==> src/rtl/vec_pkg.sv <==
// Shared types and Q7.8 constants for the vector-ALU result path.
// Pure declarations: no latency, no flow control.
package vec_pkg;

  localparam int LANES      = 16;
  localparam int DATA_WIDTH = 16;
  localparam int FRAC_BITS  = 8;

  localparam logic [DATA_WIDTH-1:0] Q_MAX = 16'h7FFF;
  localparam logic [DATA_WIDTH-1:0] Q_MIN = 16'h8000;

  typedef enum logic [1:0] {
    RED_SUM = 2'b00,
    RED_MAX = 2'b01,
    RED_MIN = 2'b10,
    RED_ABS = 2'b11
  } reduce_op_t;

  typedef enum logic [1:0] {
    IDLE  = 2'd0,
    ACCUM = 2'd1,
    DONE  = 2'd2
  } red_state_t;

endpackage

==> src/rtl/q78_saturate.sv <==
// Clamp a wide signed accumulator into the signed DATA_WIDTH range, flagging clamps.
// Combinational, zero latency; no flow control.
module q78_saturate #(
  parameter int DATA_WIDTH = 16,
  parameter int ACC_WIDTH  = 21
) (
  input  logic [ACC_WIDTH-1:0]  acc,
  output logic [DATA_WIDTH-1:0] data,
  output logic                  sat
);

  localparam logic signed [ACC_WIDTH-1:0] LIM_MAX =
    {{(ACC_WIDTH-DATA_WIDTH+1){1'b0}}, {(DATA_WIDTH-1){1'b1}}};
  localparam logic signed [ACC_WIDTH-1:0] LIM_MIN =
    {{(ACC_WIDTH-DATA_WIDTH+1){1'b1}}, {(DATA_WIDTH-1){1'b0}}};

  logic signed [ACC_WIDTH-1:0] acc_s;

  assign acc_s = acc;

  always_comb begin
    data = acc[DATA_WIDTH-1:0];
    sat  = 1'b0;
    if (acc_s > LIM_MAX) begin
      data = {1'b0, {(DATA_WIDTH-1){1'b1}}};
      sat  = 1'b1;
    end else if (acc_s < LIM_MIN) begin
      data = {1'b1, {(DATA_WIDTH-1){1'b0}}};
      sat  = 1'b1;
    end
  end

endmodule

==> src/rtl/vector_reduce_unit.sv <==
// Folds a LANES-wide Q7.8 vector, one lane per clock, into a saturated scalar (sum/max/min/abs-sum).
// out_valid LANES edges after accept; result held until out_ready, in_ready only while idle.
module vector_reduce_unit import vec_pkg::*; #(
  parameter int DATA_WIDTH = 16,
  parameter int LANES      = 16,
  parameter int ACC_WIDTH  = DATA_WIDTH + $clog2(LANES) + 1
) (
  input  logic                  clk,
  input  logic                  rst,
  input  logic                  in_valid,
  output logic                  in_ready,
  input  logic [DATA_WIDTH-1:0] in_vec [LANES],
  input  logic [1:0]            in_op,
  output logic                  out_valid,
  input  logic                  out_ready,
  output logic [DATA_WIDTH-1:0] out_data,
  output logic                  out_sat,
  output logic                  out_n,
  output logic                  out_z
);

  localparam int CW = $clog2(LANES);

  localparam logic signed [ACC_WIDTH-1:0] ACC_MAX =
    {{(ACC_WIDTH-DATA_WIDTH+1){1'b0}}, {(DATA_WIDTH-1){1'b1}}};
  localparam logic signed [ACC_WIDTH-1:0] ACC_MIN =
    {{(ACC_WIDTH-DATA_WIDTH+1){1'b1}}, {(DATA_WIDTH-1){1'b0}}};

  red_state_t state, state_nxt;
  reduce_op_t op_q;

  logic [DATA_WIDTH-1:0]       lane_q [LANES];
  logic [CW-1:0]               cnt;
  logic signed [ACC_WIDTH-1:0] acc, acc_nxt, lane_ext, lane_abs, identity;
  logic [DATA_WIDTH-1:0]       sat_data;
  logic                        sat_flag;
  logic                        accept, last;

  assign in_ready  = (state == IDLE) && !rst;
  assign out_valid = (state == DONE);
  assign accept    = in_valid && in_ready;
  assign last      = (cnt == CW'(LANES - 1));

  assign lane_ext = {{(ACC_WIDTH-DATA_WIDTH){lane_q[cnt][DATA_WIDTH-1]}}, lane_q[cnt]};
  // ACC_WIDTH leaves headroom, so negating the most negative lane cannot wrap.
  assign lane_abs = lane_ext[ACC_WIDTH-1] ? -lane_ext : lane_ext;

  always_comb begin
    identity = '0;
    case (reduce_op_t'(in_op))
      RED_MAX: identity = ACC_MIN;
      RED_MIN: identity = ACC_MAX;
      default: identity = '0;
    endcase
  end

  always_comb begin
    acc_nxt = acc;
    case (op_q)
      RED_SUM: acc_nxt = acc + lane_ext;
      RED_ABS: acc_nxt = acc + lane_abs;
      RED_MAX: acc_nxt = (lane_ext > acc) ? lane_ext : acc;
      RED_MIN: acc_nxt = (lane_ext < acc) ? lane_ext : acc;
      default: acc_nxt = acc;
    endcase
  end

  q78_saturate #(
    .DATA_WIDTH (DATA_WIDTH),
    .ACC_WIDTH  (ACC_WIDTH)
  ) u_sat (
    .acc  (acc_nxt),
    .data (sat_data),
    .sat  (sat_flag)
  );

  always_comb begin
    state_nxt = state;
    case (state)
      IDLE:    if (accept)    state_nxt = ACCUM;
      ACCUM:   if (last)      state_nxt = DONE;
      DONE:    if (out_ready) state_nxt = IDLE;
      default: state_nxt = IDLE;
    endcase
  end

  always_ff @(posedge clk or posedge rst) begin
    if (rst) begin
      state <= IDLE;
    end else begin
      state <= state_nxt;
    end
  end

  always_ff @(posedge clk or posedge rst) begin
    if (rst) begin
      for (int i = 0; i < LANES; i++) lane_q[i] <= '0;
      op_q     <= RED_SUM;
      cnt      <= '0;
      acc      <= '0;
      out_data <= '0;
      out_sat  <= 1'b0;
      out_n    <= 1'b0;
      out_z    <= 1'b0;
    end else begin
      if (accept) begin
        for (int i = 0; i < LANES; i++) lane_q[i] <= in_vec[i];
        op_q <= reduce_op_t'(in_op);
        cnt  <= '0;
        acc  <= identity;
      end else if (state == ACCUM) begin
        acc <= acc_nxt;
        cnt <= cnt + 1'b1;
        // Output registers load only here, so they stay frozen through DONE.
        if (last) begin
          out_data <= sat_data;
          out_sat  <= sat_flag;
          out_n    <= sat_data[DATA_WIDTH-1];
          out_z    <= (sat_data == '0);
        end
      end
    end
  end

endmodule

==> config.mk <==
export PLATFORM = asap7
export DESIGN_NAME = vector_reduce_unit
export DESIGN_NICKNAME = d
export VERILOG_FILES = /design/src/rtl/vec_pkg.sv /design/src/rtl/q78_saturate.sv /design/src/rtl/vector_reduce_unit.sv
export SDC_FILE = /design/constraint.sdc
export NUM_CORES = 1
export LEC_CHECK = 0
export BUFFER_PORTS_ARGS = -buffer_cell BUFx2_ASAP7_75t_R
export CORE_MARGIN = 2.5
export CORE_UTILIZATION = 53
export CORNER = BC
export CTS_CLUSTER_DIAMETER = 8
export CTS_CLUSTER_SIZE = 8
export DETAILED_ROUTE_END_ITERATION = 10
export PLACE_DENSITY = 0.88
export SYNTH_ARGS = -nofsm -noshare
export SYNTH_HDL_FRONTEND = slang
export SYNTH_SLANG_ARGS = --single-unit
==> constraint.sdc <==
# times in ps, capacitances in fF
create_clock -name clk -period 1021 [get_ports clk]
set_input_delay 204.2 -clock clk [delete_from_list [all_inputs] [get_ports clk]]
set_output_delay 204.2 -clock clk [all_outputs]
set_load 1 [all_outputs]
-- Word-level counts from Yosys, hierarchy flattened
Index checks and enable logic that the tools add are counted.
- add/subtract/negate cells: 4
- order comparisons: 5
- equal/unequal tests: 11
- muxes and demuxes: 20
- bitwise operators: 2
- reduce and logical (&&, ||, !) cells: 9
- operator list (cell ; number):
    $mux 21 ; 5
    $pmux 21 s4 ; 1
    $bmux 16 s4 ; 1
    $mux 16 ; 4
    $pmux 21 s2 ; 1
    $add 21x16->21 ; 1
    $add 21x21->21 ; 1
    $gt 16x21->1 ; 1
    $gt 21x16->1 const B ; 1
    $lt 16x21->1 ; 1
    $lt 21x16->1 const B ; 1
    $neg 16->21 ; 1
    $logic_not 16->1 ; 1
    $eq 2x2->1 const B ; 4
    $mux 4 ; 2
    $eq 2x1->1 const B ; 3
    $mux 2 ; 3
    $pmux 2 s3 ; 1
    $reduce_and 3->1 ; 2
    $ge 5x5->1 const B ; 1
    $not 4->5 ; 1
    $add 4x1->4 const B ; 1
    $eq 4x4->1 const B ; 1
    $logic_not 2->1 ; 2
    other kinds (7) ; 10
- register bits after elaboration: 304
- bits of input ports: 262
- word-level logic and storage cells: 75

-- Longest topological paths before layout
Gate-level depths: netlist (run 1).
- depth after elaboration: 12
- gate-level depth with buffers: 26

-- Cells and area by module
A second synthesis (run 1) with hierarchy kept.
- cells, all modules: 2067
- area total of the unflattened synthesis: 285.491 um^2
- modules (own cells, without submodules) (module ; times used ; cells each ; area each (um^2) ; sequential area each (um^2)):
    vector_reduce_unit ; 1 ; 2041 ; 282.867 ; 114.861
    q78_saturate ; 1 ; 26 ; 2.624 ; 0.000

-- Worst setup path after synthesis (run 1)
No wires, ideal clock.
- kind: input-to-output
- from: input rst
- to: output in_ready
- arrival time: 918.2 ps
- data required time: 816.8 ps
- path slack: -101.4 ps
- stages on the path: 2
- buffers on the path: 0
- path through: INVx1 AND3x1
- cells in the longest elaborated chain, start to end: 2
- ends and longest elaborated chain (item ; RTL line ; text):
    from (decl) ; vector_reduce_unit.sv:9 ; input logic rst,
    $logic_not 1->1 (no source line) ; - ;
    $logic_and 1x1->1 ; vector_reduce_unit.sv:39 ; assign in_ready = (state == IDLE) && !rst;
    to (decl) ; vector_reduce_unit.sv:11 ; output logic in_ready,
No other way between the ends.

-- Worst setup path in the final report (run 1)
- from: register cnt[0]
- to: register out_data[2]
- cells in the longest elaborated chain, start to end: 11
- elaborated cells between the ends (all ways): 19
- classes of those cells: add/sub (3); order compare (4); eq/ne (1); mux (9); bitwise (1); reduce/logical (1)
- ends and longest elaborated chain (item ; RTL line ; text):
    from (decl) ; vector_reduce_unit.sv:33 ; logic [CW-1:0] cnt;
    from (signal assigned) ; vector_reduce_unit.sv:113 ; cnt <= cnt + 1'b1;
    $not 4->5 (not written as such) ; vector_reduce_unit.sv:44 ; assign lane_ext = {{(ACC_WIDTH-DATA_WIDTH){lane_q[cnt][DATA_WIDTH-1]}}, lane_q[cnt]};
    $bmux 16 s4 ; vector_reduce_unit.sv:44 ;
    $mux 16 (not written as such) (2 in series) ; vector_reduce_unit.sv:44 ;
    $neg 16->21 ; vector_reduce_unit.sv:46 ; assign lane_abs = lane_ext[ACC_WIDTH-1] ? -lane_ext : lane_ext;
    $mux 21 ; vector_reduce_unit.sv:46 ;
    $add 21x21->21 ; vector_reduce_unit.sv:61 ; RED_ABS: acc_nxt = acc + lane_abs;
    $pmux 21 s4 ; vector_reduce_unit.sv:59 ; case (op_q)
    $lt 21x16->1 ; q78_saturate.sv:27 ; end else if (acc_s < LIM_MIN) begin
    $mux 16 ; q78_saturate.sv:27 ;
    $mux 16 ; q78_saturate.sv:24 ; if (acc_s > LIM_MAX) begin
    to (signal assigned) ; vector_reduce_unit.sv:116 ; out_data <= sat_data;
    to (decl) ; vector_reduce_unit.sv:16 ; output logic [DATA_WIDTH-1:0] out_data,
Parallel ways exist; a longest one is shown, timed or not. The select of a mux whose other input is x is not followed.
A chain may end at the register's enable or synchronous reset.

==> Implementation_results.wiki, run 1 <==
{| class="wikitable"
! Metric !! Value
|-
| Total gr overflow || 0
|-
| Async set or reset register ratio after synthesis || 100%
|-
| DR iter-0 viols || 762
|-
| Drt via density || roughly 8.1
|-
| Share of cells above drive strength 1 || between 40% and 50%
|-
| Number of gates given a new drive strength after cts || 0
|-
| Element type at the critical path start || flop
|-
| Global placement routability congestion || approximately 0.64
|-
| Ys Warns || 1
|-
| Number of distinct standard cells referenced by the synthesized netlist || 45
|-
| Max clock buf depth || 3
|-
| Commonest non-fill, non-tap cells in the layout || NAND2x1, DFFASRHQNx1, TIEHIx1, OA21x2, BUFx2
|-
| Startpoint of the tightest hold check path || out_data[11]
|-
| CTS tree || done
|-
| Total Routed Length || 7270 um
|-
| Cell accounting for the most synthesized area || DFFASRHQNx1
|-
| WHS Endpoint || out_data[11]
|-
| HPWL Detailed || 5470 um
|-
| Cell depth of the worst hold path || 1
|-
| Flop2flop setup slack || 202 ps
|-
| Setup violations, final || 0
|-
| Number of diodes added for antenna fixing || 0
|-
| Transition time of the tightest slew-check pin || 413 ps
|-
| Number of buffers created by CTS || 44
|-
| Reg2Reg Launch Point || cnt[0]
|-
| Run status || complete, but fails checks
|-
| CTS Hold Buffers Added || 0
|-
| Synth Flop Type || DFFASRHQNx1
|-
| Setup_tns || 0 ps
|-
| Total of flip-flops plus latches after synthesis || just over 300
|-
| Count of antenna-violating nets left after detailed routing || 0
|-
| Worst Setup Path Type || reg2reg
|-
| Vias after detailed routing || 20900
|-
| Worst slew margin relative to its limit || -29.2%
|-
| Count of maximum capacitance violations || 0
|-
| Critical Path RT || approximately 1100 ps
|-
| Violations in the final reports || slew limit
|-
| Reg2reg end || out_data[2]
|-
| Proportion of netlist area held by the largest area contributor || between 40% and 50%
|-
| Synthesized area per cell || 0.145 um^2
|-
| Global-route wire length before repair || 10800 um
|-
| Data arrival time of the critical path || about 880 ps
|-
| Initial standard-cell utilization of the core || between 50 and 60%
|-
| Sequential element share of the synthesized area || between 40% and 50%
|-
| IO Port Bufs || 282
|-
| Setup crit start || cnt[0]
|-
| Post-CTS Setup Bufs || 0
|-
| Height of the die || between 20 and 30 um
|-
| Endpoint type of the worst setup path || flop
|-
| Commonest non-fill, non-tap cell in the layout || NAND2x1
|-
| Final cycle utilization of the critical path || 80.2%
|-
| 1st-pass router iterations || 4
|-
| Fmax || between 1000 and 1500 MHz
|-
| GRT Util Overall || ~11%
|-
| Pin count of the biggest net entering global routing || 129
|-
| Total DRC errors in the routed layout || 0
|-
| Die W || roughly 28 um
|-
| Latest clock arrival within the worst-skew pair || approximately 76 ps
|-
| Number of nets in the layout || around 2700
|-
| I/O pin count || between 200 and 300
|-
| Layout-stage area growth over the synthesis result || 15.8%
|-
| Post-synth design cell area || roughly 280 um^2
|-
| Number of hold violations in the final report || 0
|-
| Number of standard-cell rows in the floorplan || 83
|-
| Worst clock skew on the final layout || 9.82 ps
|-
| Std-Cell Core Area || roughly 510 um^2
|-
| Drt wl/cell || approximately 2.8 um
|-
| Synth top area cells || DFFASRHQNx1, OA21x2, NAND2x1
|-
| Root buf cell || BUFx8
|-
| Area of the die || just under 800 um^2
|-
| Vias in the first global route || about 19000
|-
| Final Max Slew Viols || 124
|-
| TritonCTS sink count || slightly above 300
|-
| Largest fanout of any net on the critical path || 100
|-
| RSZ-0062 raised after global routing || false
|-
| Synthesized netlist cell count || roughly 1900
|-
| Reg clk slew, reported paths || 8 ps
|-
| Maximum level of the CTS H-tree || 2
|-
| Logic depth of the worst register-to-register path || 17
|-
| Hold Crit Class || reg2reg
|-
| Final critical-path required period || about 820 ps
|}
-- kinds of logic (layout without fill, tap and decap cells) --
logic type               Yosys count  after routing  synth area share, %
AO/OA/AOI/OAI                    686            686                 29.3
XOR/XNOR                          53             53                 3.07
adder cells (fa/ha/maj)           10             10                0.526
buffers and inverters            231            431                 5.37
flip-flops                       303            303                 41.4
other                              1            303               0.0158
AND/OR/NAND/NOR                  626            626                 20.2
-- Yosys cell counts, drive strengths merged, types with 8 or more instances --
cell type / n
AND4: 10
AOI22: 34
BUF: 144
AO22: 10
OR4: 9
AND2: 133
DFFASRHQN: 303
OA21: 291
OR3: 28
AO21: 129
OR2: 47
AOI221: 12
MAJ: 8
NAND2: 308
INV: 87
NOR2: 45
AO32: 19
XNOR2: 47
AND3: 26
OAI22: 11
OAI21: 12
AO211: 35
AO221: 22
AOI21: 21
OA22: 15
OR5: 8
OA211: 53
-- critical path, cell delays in order (launching register included) --
cell and delay (ps):
DFFASRHQNx1 116, INVx4 88, OA211x2 83, NOR2x1 10, AO22x1 26, OAI21x1 15
AOI221x1 16, AND4x1 31, AO32x1 22, OA31x2 53, NAND2x1 49, AOI22x1 57
OAI22x1 17, OR4x1 34, AND3x1 21, AO31x2 35, OA211x2 41, AO21x1 16
-- worst max-delay path by stage --
stage                              to  slack (ps)  depth (start not counted)
after floorplan              in_ready         238                          2
after global placement    out_data[2]         271                         17
after detailed placement  out_data[2]         259                         17
after CTS                 out_data[2]         257                         17
after global routing      out_data[2]         191                         17
final                     out_data[2]         202                         17
-- flip-flops by register name, indices dropped and copies added (netlist names) --
register,flops
state,2
lane_q,256
acc,21
out_data,16
cnt,4
op_q,2
out_sat,1
out_z,1
-- through the flow --
stage	area (um^2)	util (%)	hold WS, ps	std cells	setup WS, ps
6_report	321	62.8	38.6	2578	202
5_1_grt	321	62.8	39.8	2578	191
4_1_cts	321	62.8	38.9	2578	257
3_5_place_dp	306	60.0	38.7	2529	259
3_3_place_gp	306	60.0	38.5	2529	271
2_1_floorplan	290	-	37.2	2212	238
-- cell type report --
type / count / area [um^2]
Fill cell: 2380 / 190
Inverter: 87 / 3.95
Multi-Input combinational cell: 1375 / 147
Sequential cell: 303 / 115
Clock inverter: 3 / 0.598
Tap cell: 166 / 4.84
Tie cell: 303 / 13.3
Timing Repair Buffer: 295 / 22.1
Clock buffer: 46 / 13.8
-- per-layer routing --
metal | vias up | track usage [%] | wire length [um]
M4 | 312 | 5.19 | 1230
M6 | 4 | 0 | 0
M2 | 11300 | 22.8 | 2140
M7 | - | 0 | 1
M1 | 7315 | - | -
M3 | 1908 | 21.4 | 3390
M5 | 8 | 4.57 | 512
Power of run 1 is left out: the tool's default activity adds up to more than one toggle a clock period on the data nets, which glitch-free logic cannot reach.
==> inputs of run 2 (changes only) <==
- clock period: 1021 -> 670 ps (I/O delays scaled with it)
==> run 2 against run 1 <==
  * The run now ends clean
  * Routed wire length is 0.73% higher
  * Flip-flop and latch count unchanged
  * Cell count is 0.58% higher
  * Non-clock buffer count up 12
  * Die area unchanged
  * Worst hold slack better by 0.55 ps
  * Worst setup slack worse by 180 ps
  * Via count about the same
  * Global-route usage about the same
  * Count of clock-buffer cells in the layout rose by 2
  * Utilization increased by 0.29 points
  * Fmax is 27% higher
  * Highest routed layer is now M5
==> Implementation_results.wiki, run 2 (same netlist as run 1, synthesis figures left out) <==
{| class="wikitable"
! Metric !! Value
|-
| Final Max Slew Viols || 0 (was 124)
|-
| Data arrival time of the critical path || 708 ps (was 884 ps)
|-
| Area of the die || 777 um^2 (unchanged)
|-
| Post-CTS Setup Bufs || 0 (unchanged)
|-
| Total gr overflow || 0 (unchanged)
|-
| Pin count of the biggest net entering global routing || 120 (was 129)
|-
| Filler cells || 2325 (was 2380)
|-
| Post-route core utilization || 63.1% (was 62.8%)
|-
| Vias in the first global route || 18700 (was 18800)
|-
| Reg clk slew, reported paths || 8 ps (about the same)
|-
| 1st-pass router iterations || 4 (unchanged)
|-
| Setup violations, final || 0 (unchanged)
|-
| Root buf cell || BUFx8 (unchanged)
|-
| RSZ-0062 raised after global routing || false (unchanged)
|-
| Number of nets in the layout || 2686 (was 2673)
|-
| Run status || complete, no violations (was complete, but fails checks)
|-
| Critical path's slowest cell || OR5x1 (was DFFASRHQNx1)
|-
| Commonest non-fill, non-tap cells in the layout || NAND2x1, DFFASRHQNx1, TIEHIx1, OA21x2, BUFx2 (unchanged)
|-
| Hold Crit Class || reg2reg (unchanged)
|-
| CTS Hold Buffers Added || 0 (unchanged)
|-
| Std-Cell Core Area || 511 um^2 (unchanged)
|-
| Worst clock skew on the final layout || 9.13 ps (was 9.82 ps)
|-
| Number of gates given a new drive strength after cts || 0 (unchanged)
|-
| Setup_tns || 0 ps (unchanged)
|-
| GRT Util Overall || 11.0% (was 10.9%)
|-
| Total DRC errors in the routed layout || 0 (unchanged)
|-
| Share of cells above drive strength 1 || 41.8% (was 41.4%)
|-
| Initial standard-cell utilization of the core || 54.3% (unchanged)
|-
| Max clock buf depth || 3 (unchanged)
|-
| Drt via density || 8.06 (was 8.10)
|-
| Top cell family by delay on the critical path || compound AO/OA/AOI/OAI gates (unchanged)
|-
| Fmax || 1550 MHz (was 1220 MHz)
|-
| Global placement routability congestion || 0.624 (was 0.638)
|-
| Critical Path, Cell by Cell || BUFx3, AND2x2, AO221x1, OAI22x1, OR5x1, OR5x1, NAND2x1, XNOR2x2, AND4x1, AOI22x1, OA211x2, OA22x2, XNOR2x1, AO221x2, AO31x2, OA211x2, AO21x1 (was INVx4, OA211x2, NOR2x1, AO22x1, OAI21x1, AOI221x1, AND4x1, AO32x1, OA31x2, NAND2x1, AOI22x1, OAI22x1, OR4x1, AND3x1, AO31x2, OA211x2, AO21x1)
|-
| IO Port Bufs || 282 (unchanged)
|-
| Latest clock arrival within the worst-skew pair || 75 ps (was 76 ps)
|-
| Number of cells in the finished layout apart from fillers || 2593 (was 2578)
|-
| Layout-stage area growth over the synthesis result || 16.3% (was 15.8%)
|-
| I/O pin count || 283 (unchanged)
|-
| CTS tree || done (unchanged)
|-
| DR iter-0 viols || 837 (was 762)
|-
| Global-route wire length before repair || 10800 um (about the same)
|-
| HPWL Detailed || 5640 um (was 5470 um)
|-
| Total Routed Length || 7320 um (was 7270 um)
|-
| Number of buffers created by CTS || 45 (was 44)
|-
| Commonest non-fill, non-tap cell in the layout || NAND2x1 (unchanged)
|-
| Drt wl/cell || 2.82 um (about the same)
|-
| Element type at the critical path start || flop (unchanged)
|-
| Worst slew margin relative to its limit || 31.1% (was -29.2%)
|-
| Count of maximum capacitance violations || 0 (unchanged)
|-
| Transition time of the tightest slew-check pin || 220 ps (was 413 ps)
|-
| Final cycle utilization of the critical path || 96.2% (was 80.2%)
|-
| Crit path largest cell delay || 70 ps (was 116 ps)
|-
| Number of standard-cell rows in the floorplan || 83 (unchanged)
|-
| Vias after detailed routing || 20900 (about the same)
|-
| Number of hold violations in the final report || 0 (unchanged)
|-
| TritonCTS sink count || 303 (unchanged)
|-
| Critical Path RT || 734 ps (was 1086 ps)
|-
| Maximum level of the CTS H-tree || 2 (unchanged)
|-
| Die W || 27.9 um (unchanged)
|-
| Register with the highest flop count || lane_q (unchanged)
|-
| Height of the die || 27.9 um (unchanged)
|-
| Endpoint type of the worst setup path || flop (unchanged)
|-
| Number of diodes added for antenna fixing || 0 (unchanged)
|-
| Placed insts || 2540 (was 2529)
|-
| Worst Setup Path Type || reg2reg (unchanged)
|-
| Number of flip-flops under the largest register name || 256 (unchanged)
|-
| Count of antenna-violating nets left after detailed routing || 0 (unchanged)
|-
| Largest fanout of any net on the critical path || 34 (was 100)
|-
| Final critical-path required period || 644 ps (was 819 ps)
|-
| Sum of buffers and inverters on the critical path || 1 (unchanged)
|-
| Largest registers ranked by flip-flop count || lane_q: 256 flops, acc: 21 flops, out_data: 16 flops (unchanged)
|}
## run 2: path summary, 6_finish.rpt
kind / from / end / slack (ps) / cells after the start
min reg2reg: out_data[4] / out_data[4] / 39 / 1
max reg2reg: cnt[1] / out_data[2] / 26 / 17
max: cnt[1] / out_data[2] / 26 / 17
min: out_data[4] / out_data[4] / 39 / 1
min in group asynchronous: rst / lane_q[49] / 66 / 2
max in group asynchronous: rst / lane_q[78] / 337 / 5
## run 2: worst reg2reg max path, delay by kind of cell, from the launching register on
family	cells	stage delay, ps
compound gates	9	275
xor+xnor	2	42
buf+inv	1	40
flops	1	42
simple gates	5	237
## run 2: through the flow
step	hold slack, ps	worst slack (ps)	cell area, um^2
detailed placement	38.8	48.0	307
global placement	38.3	60.1	307
finish	39.1	25.7	322
global route	40.3	16.0	322
floorplan	37.2	27.2	290
CTS	39.0	41.7	322
## run 2: layout make-up
| cell class | instances | area [um^2] | area share (%) |
|---|---|---|---|
| Tie cell | 303 | 13.3 | 4.11 |
| Inverter | 87 | 3.95 | 1.23 |
| Multi-Input combinational cell | 1375 | 147 | 45.7 |
| Clock inverter | 4 | 0.496 | 0.154 |
| Sequential cell | 303 | 115 | 35.6 |
| Tap cell | 166 | 4.84 | 1.50 |
| Timing Repair Buffer | 307 | 23.4 | 7.26 |
| Clock buffer | 48 | 14.1 | 4.37 |
## run 2: metal layers
metal	vias to the layer above	routed length, um	global-route usage [%]
M7	-	0	0
M6	0	0	0
M5	0	542	5.07
M4	289	1170	4.69
M3	1851	3460	21.4
M2	11400	2150	23.0
M1	7343	-	-
Power of run 2 is left out for the same reason.
==> inputs of run 3 (changes only) <==
- ABC_AREA: not set -> 1
- CORE_UTILIZATION: 53 -> 54
==> run 3 against run 2 <==
  * The flow now finishes with violations (slew limit)
  * Sequential share of layout area is 1.8 points lower
  * First-iteration DRC count is 20% lower
  * Clock skew increased by 2.3 ps
==> Implementation_results.wiki, run 3 <==
{| class="wikitable"
! Metric !! Value
|-
| Run status || complete, but fails checks (was complete, no violations)
|-
| Violations in the final reports || slew limit
|-
| Filler cells || 2460 (was 2325)
|-
| Area of the die || 803 um^2 (was 777 um^2)
|-
| Worst setup slack after layout || 13.1 ps (was 25.7 ps)
|-
| Total gr overflow || 0 (unchanged)
|-
| Global placement routability congestion || 0.606 (was 0.624)
|-
| Vias in the first global route || 20600 (was 18700)
|-
| I/O pin count || 283 (unchanged)
|-
| Top cell types by occurrence after synthesis || NOR2x1, AO21x1, DFFASRHQNx1 (was NAND2x1, DFFASRHQNx1, OA21x2)
|-
| Setup crit start || cnt[0] (was cnt[1])
|-
| Drt via density || 7.74 (was 8.06)
|-
| Worst slew margin relative to its limit || -30.4% (was 31.1%)
|-
| Most instantiated library cell after synthesis || NOR2x1 (was NAND2x1)
|-
| Vias after detailed routing || 22600 (was 20900)
|-
| Cell depth of the worst hold path || 1 (unchanged)
|-
| IO Port Bufs || 282 (unchanged)
|-
| CTS tree || done (unchanged)
|-
| Number of nets in the layout || 3007 (was 2686)
|-
| Data arrival time of the critical path || 708 ps (about the same)
|-
| Total M3 wirelength after detailed routing || 3680 um (was 3460 um)
|-
| Number of hold violations in the final report || 0 (unchanged)
|-
| Number of buffers created by CTS || 45 (unchanged)
|-
| RSZ-0062 raised after global routing || false (unchanged)
|-
| Number of gates given a new drive strength after cts || 0 (unchanged)
|-
| Top routing layer in use || M6 (was M5)
|-
| Ys Warns || 1 (unchanged)
|-
| Proportion of netlist area held by the largest area contributor || 39.0% (was 41.4%)
|-
| Global-route wire length before repair || 11700 um (was 10800 um)
|-
| Std-Cell Core Area || 534 um^2 (was 511 um^2)
|-
| Logic depth of the worst register-to-register path || 24 (was 17)
|-
| Count of antenna-violating nets left after detailed routing || 0 (unchanged)
|-
| Element type at the critical path start || flop (unchanged)
|-
| Total DRC errors in the routed layout || 0 (unchanged)
|-
| Layout Cell Area excl Fill || 339 um^2 (was 322 um^2)
|-
| Endpoint type of the worst setup path || flop (unchanged)
|-
| Maximum level of the CTS H-tree || 2 (unchanged)
|-
| Initial standard-cell utilization of the core || 55.1% (was 54.3%)
|-
| Pin count of the biggest net entering global routing || 124 (was 120)
|-
| Fmax || 1520 MHz (was 1550 MHz)
|-
| Transition time of the tightest slew-check pin || 417 ps (was 220 ps)
|-
| GRT Util Overall || 11.5% (was 11.0%)
|-
| Latest clock arrival within the worst-skew pair || 78 ps (was 75 ps)
|-
| Largest registers ranked by flip-flop count || lane_q: 256 flops, acc: 21 flops, out_data: 16 flops (unchanged)
|-
| Max clock buf depth || 3 (unchanged)
|-
| Commonest non-fill, non-tap cells in the layout || NOR2x1, AO21x1, DFFASRHQNx1, TIEHIx1, BUFx2 (was NAND2x1, DFFASRHQNx1, TIEHIx1, OA21x2, BUFx2)
|-
| DR iter-0 viols || 666 (was 837)
|-
| Setup violations, final || 0 (unchanged)
|-
| Synth Flop Type || DFFASRHQNx1 (unchanged)
|-
| Synth top area cells || DFFASRHQNx1, NOR2x1, AO21x1 (was DFFASRHQNx1, OA21x2, NAND2x1)
|-
| Largest fanout of any net on the critical path || 59 (was 34)
|-
| Hold Crit Class || reg2reg (unchanged)
|-
| Startpoint of the tightest hold check path || out_data[2] (was out_data[4])
|-
| Sequential element share of the synthesized area || 39.0% (was 41.4%)
|-
| Commonest non-fill, non-tap cell in the layout || NOR2x1 (was NAND2x1)
|-
| Total of flip-flops plus latches after synthesis || 303 (unchanged)
|-
| Synthesized area per cell || 0.133 um^2 (was 0.145 um^2)
|-
| HPWL Detailed || 6040 um (was 5640 um)
|-
| Synthesized netlist cell count || 2217 (was 1910)
|-
| Worst clock skew on the final layout || 11.4 ps (was 9.13 ps)
|-
| Drt wl/cell || 2.72 um (was 2.82 um)
|-
| Total Routed Length || 7940 um (was 7320 um)
|-
| Count of maximum capacitance violations || 0 (unchanged)
|-
| Post-synth design cell area || 294 um^2 (was 277 um^2)
|-
| TritonCTS sink count || 303 (unchanged)
|-
| Share of cells above drive strength 1 || 18.4% (was 41.8%)
|-
| Root buf cell || BUFx8 (unchanged)
|-
| Number of flip-flops under the largest register name || 256 (unchanged)
|-
| M4 routed WL || 1380 um (was 1170 um)
|-
| Cell accounting for the most synthesized area || DFFASRHQNx1 (unchanged)
|-
| Final cycle utilization of the critical path || 98.0% (was 96.2%)
|-
| Layout-stage area growth over the synthesis result || 15.3% (was 16.3%)
|-
| Final Max Slew Viols || 95 (was 0)
|-
| Final critical-path required period || 657 ps (was 644 ps)
|-
| Reg2Reg Launch Point || cnt[0] (was cnt[1])
|-
| Worst Setup Path Type || reg2reg (unchanged)
|-
| Die W || 28.3 um (was 27.9 um)
|-
| Routed M2 length || 2280 um (was 2150 um)
|-
| Height of the die || 28.3 um (was 27.9 um)
|-
| Reg clk slew, reported paths || 8 ps (about the same)
|-
| 1st-pass router iterations || 5 (was 4)
|-
| Critical Path RT || 722 ps (was 734 ps)
|-
| Async set or reset register ratio after synthesis || 100% (unchanged)
|-
| Number of distinct standard cells referenced by the synthesized netlist || 38 (was 45)
|-
| Number of standard-cell rows in the floorplan || 85 (was 83)
|-
| Setup_tns || 0 ps (unchanged)
|-
| Placed Area || 323 um^2 (was 307 um^2)
|-
| Register with the highest flop count || lane_q (unchanged)
|-
| Minimum setup slack after placement || 32.2 ps (was 48.0 ps)
|-
| Number of diodes added for antenna fixing || 0 (unchanged)
|}
## run 3: critical path, cell delays in order, from the launching register on
cell,delay (ps)
DFFASRHQNx1,49
BUFx6f,29
BUFx6f,41
NOR2x1,24
AOI211x1,16
NOR2x1,18
OAI21x1,9
NAND2x1,26
XOR2x2,30
NAND2x1,17
INVx1,10
NAND2x1,11
NOR2x1,10
NAND2x1,12
NOR2x1,10
NOR2x1,12
XOR2x2,53
NAND3x1,32
NAND2x1,17
AOI21x1,10
OAI21x1,18
NOR3x1,19
AOI21x1,25
NOR2x1,53
AOI22x1,25
## run 3: metal layers
layer	vias up	GRT usage (%)
M1	8021	-
M2	12100	24.1
M3	2147	22.1
M4	308	5.44
M5	6	5.34
M6	0	0
M7	-	0
## run 3: stage by stage
step / instances / hold WS [ps] / util [%]
2_1_floorplan: 2519 / 37.9 / -
3_3_place_gp: 2857 / 39.8 / 60.5
3_5_place_dp: 2858 / 39.7 / 60.5
4_1_cts: 2910 / 40.0 / 63.4
5_1_grt: 2918 / 40.9 / 63.5
6_report: 2918 / 39.8 / 63.5
## run 3: cell families (layout without fill, tap and decap cells)
group,count (synthesis),after routing,synth area share [%]
AND/OR/NAND/NOR,790,790,24.4
AO/OA/AOI/OAI,736,736,26.7
buffers and inverters,347,576,7.63
flip-flops,303,303,39.0
XOR/XNOR,33,33,1.80
adder cells (fa/ha/maj),7,7,0.362
other,1,303,0.0149
## run 3: repair_timing
action,CTS,global route
endpoints found under the setup margin,0,2
setup buffers,0,8
hold buffers,0,0
## run 3: final timing paths
kind	slack (ps)	endpoint
max	13	out_data[1]
min	40	out_data[2]
max reg2reg	13	out_data[1]
min reg2reg	40	out_data[2]
max in group asynchronous	435	acc[8]
min in group asynchronous	72	lane_q[221]
## run 3: final cells by class
cell class	count	area [um^2]	area share [%]
tap	170	4.96	1.46
inverter	203	9.14	2.69
tie	303	13.3	3.91
sequential	303	115	33.8
clock inverter	5	1.33	0.391
timing repair buffer	321	24.7	7.27
multi-input combinational	1566	157	46.3
clock buffer	47	14.2	4.18
Power of run 3 is left out for the same reason.
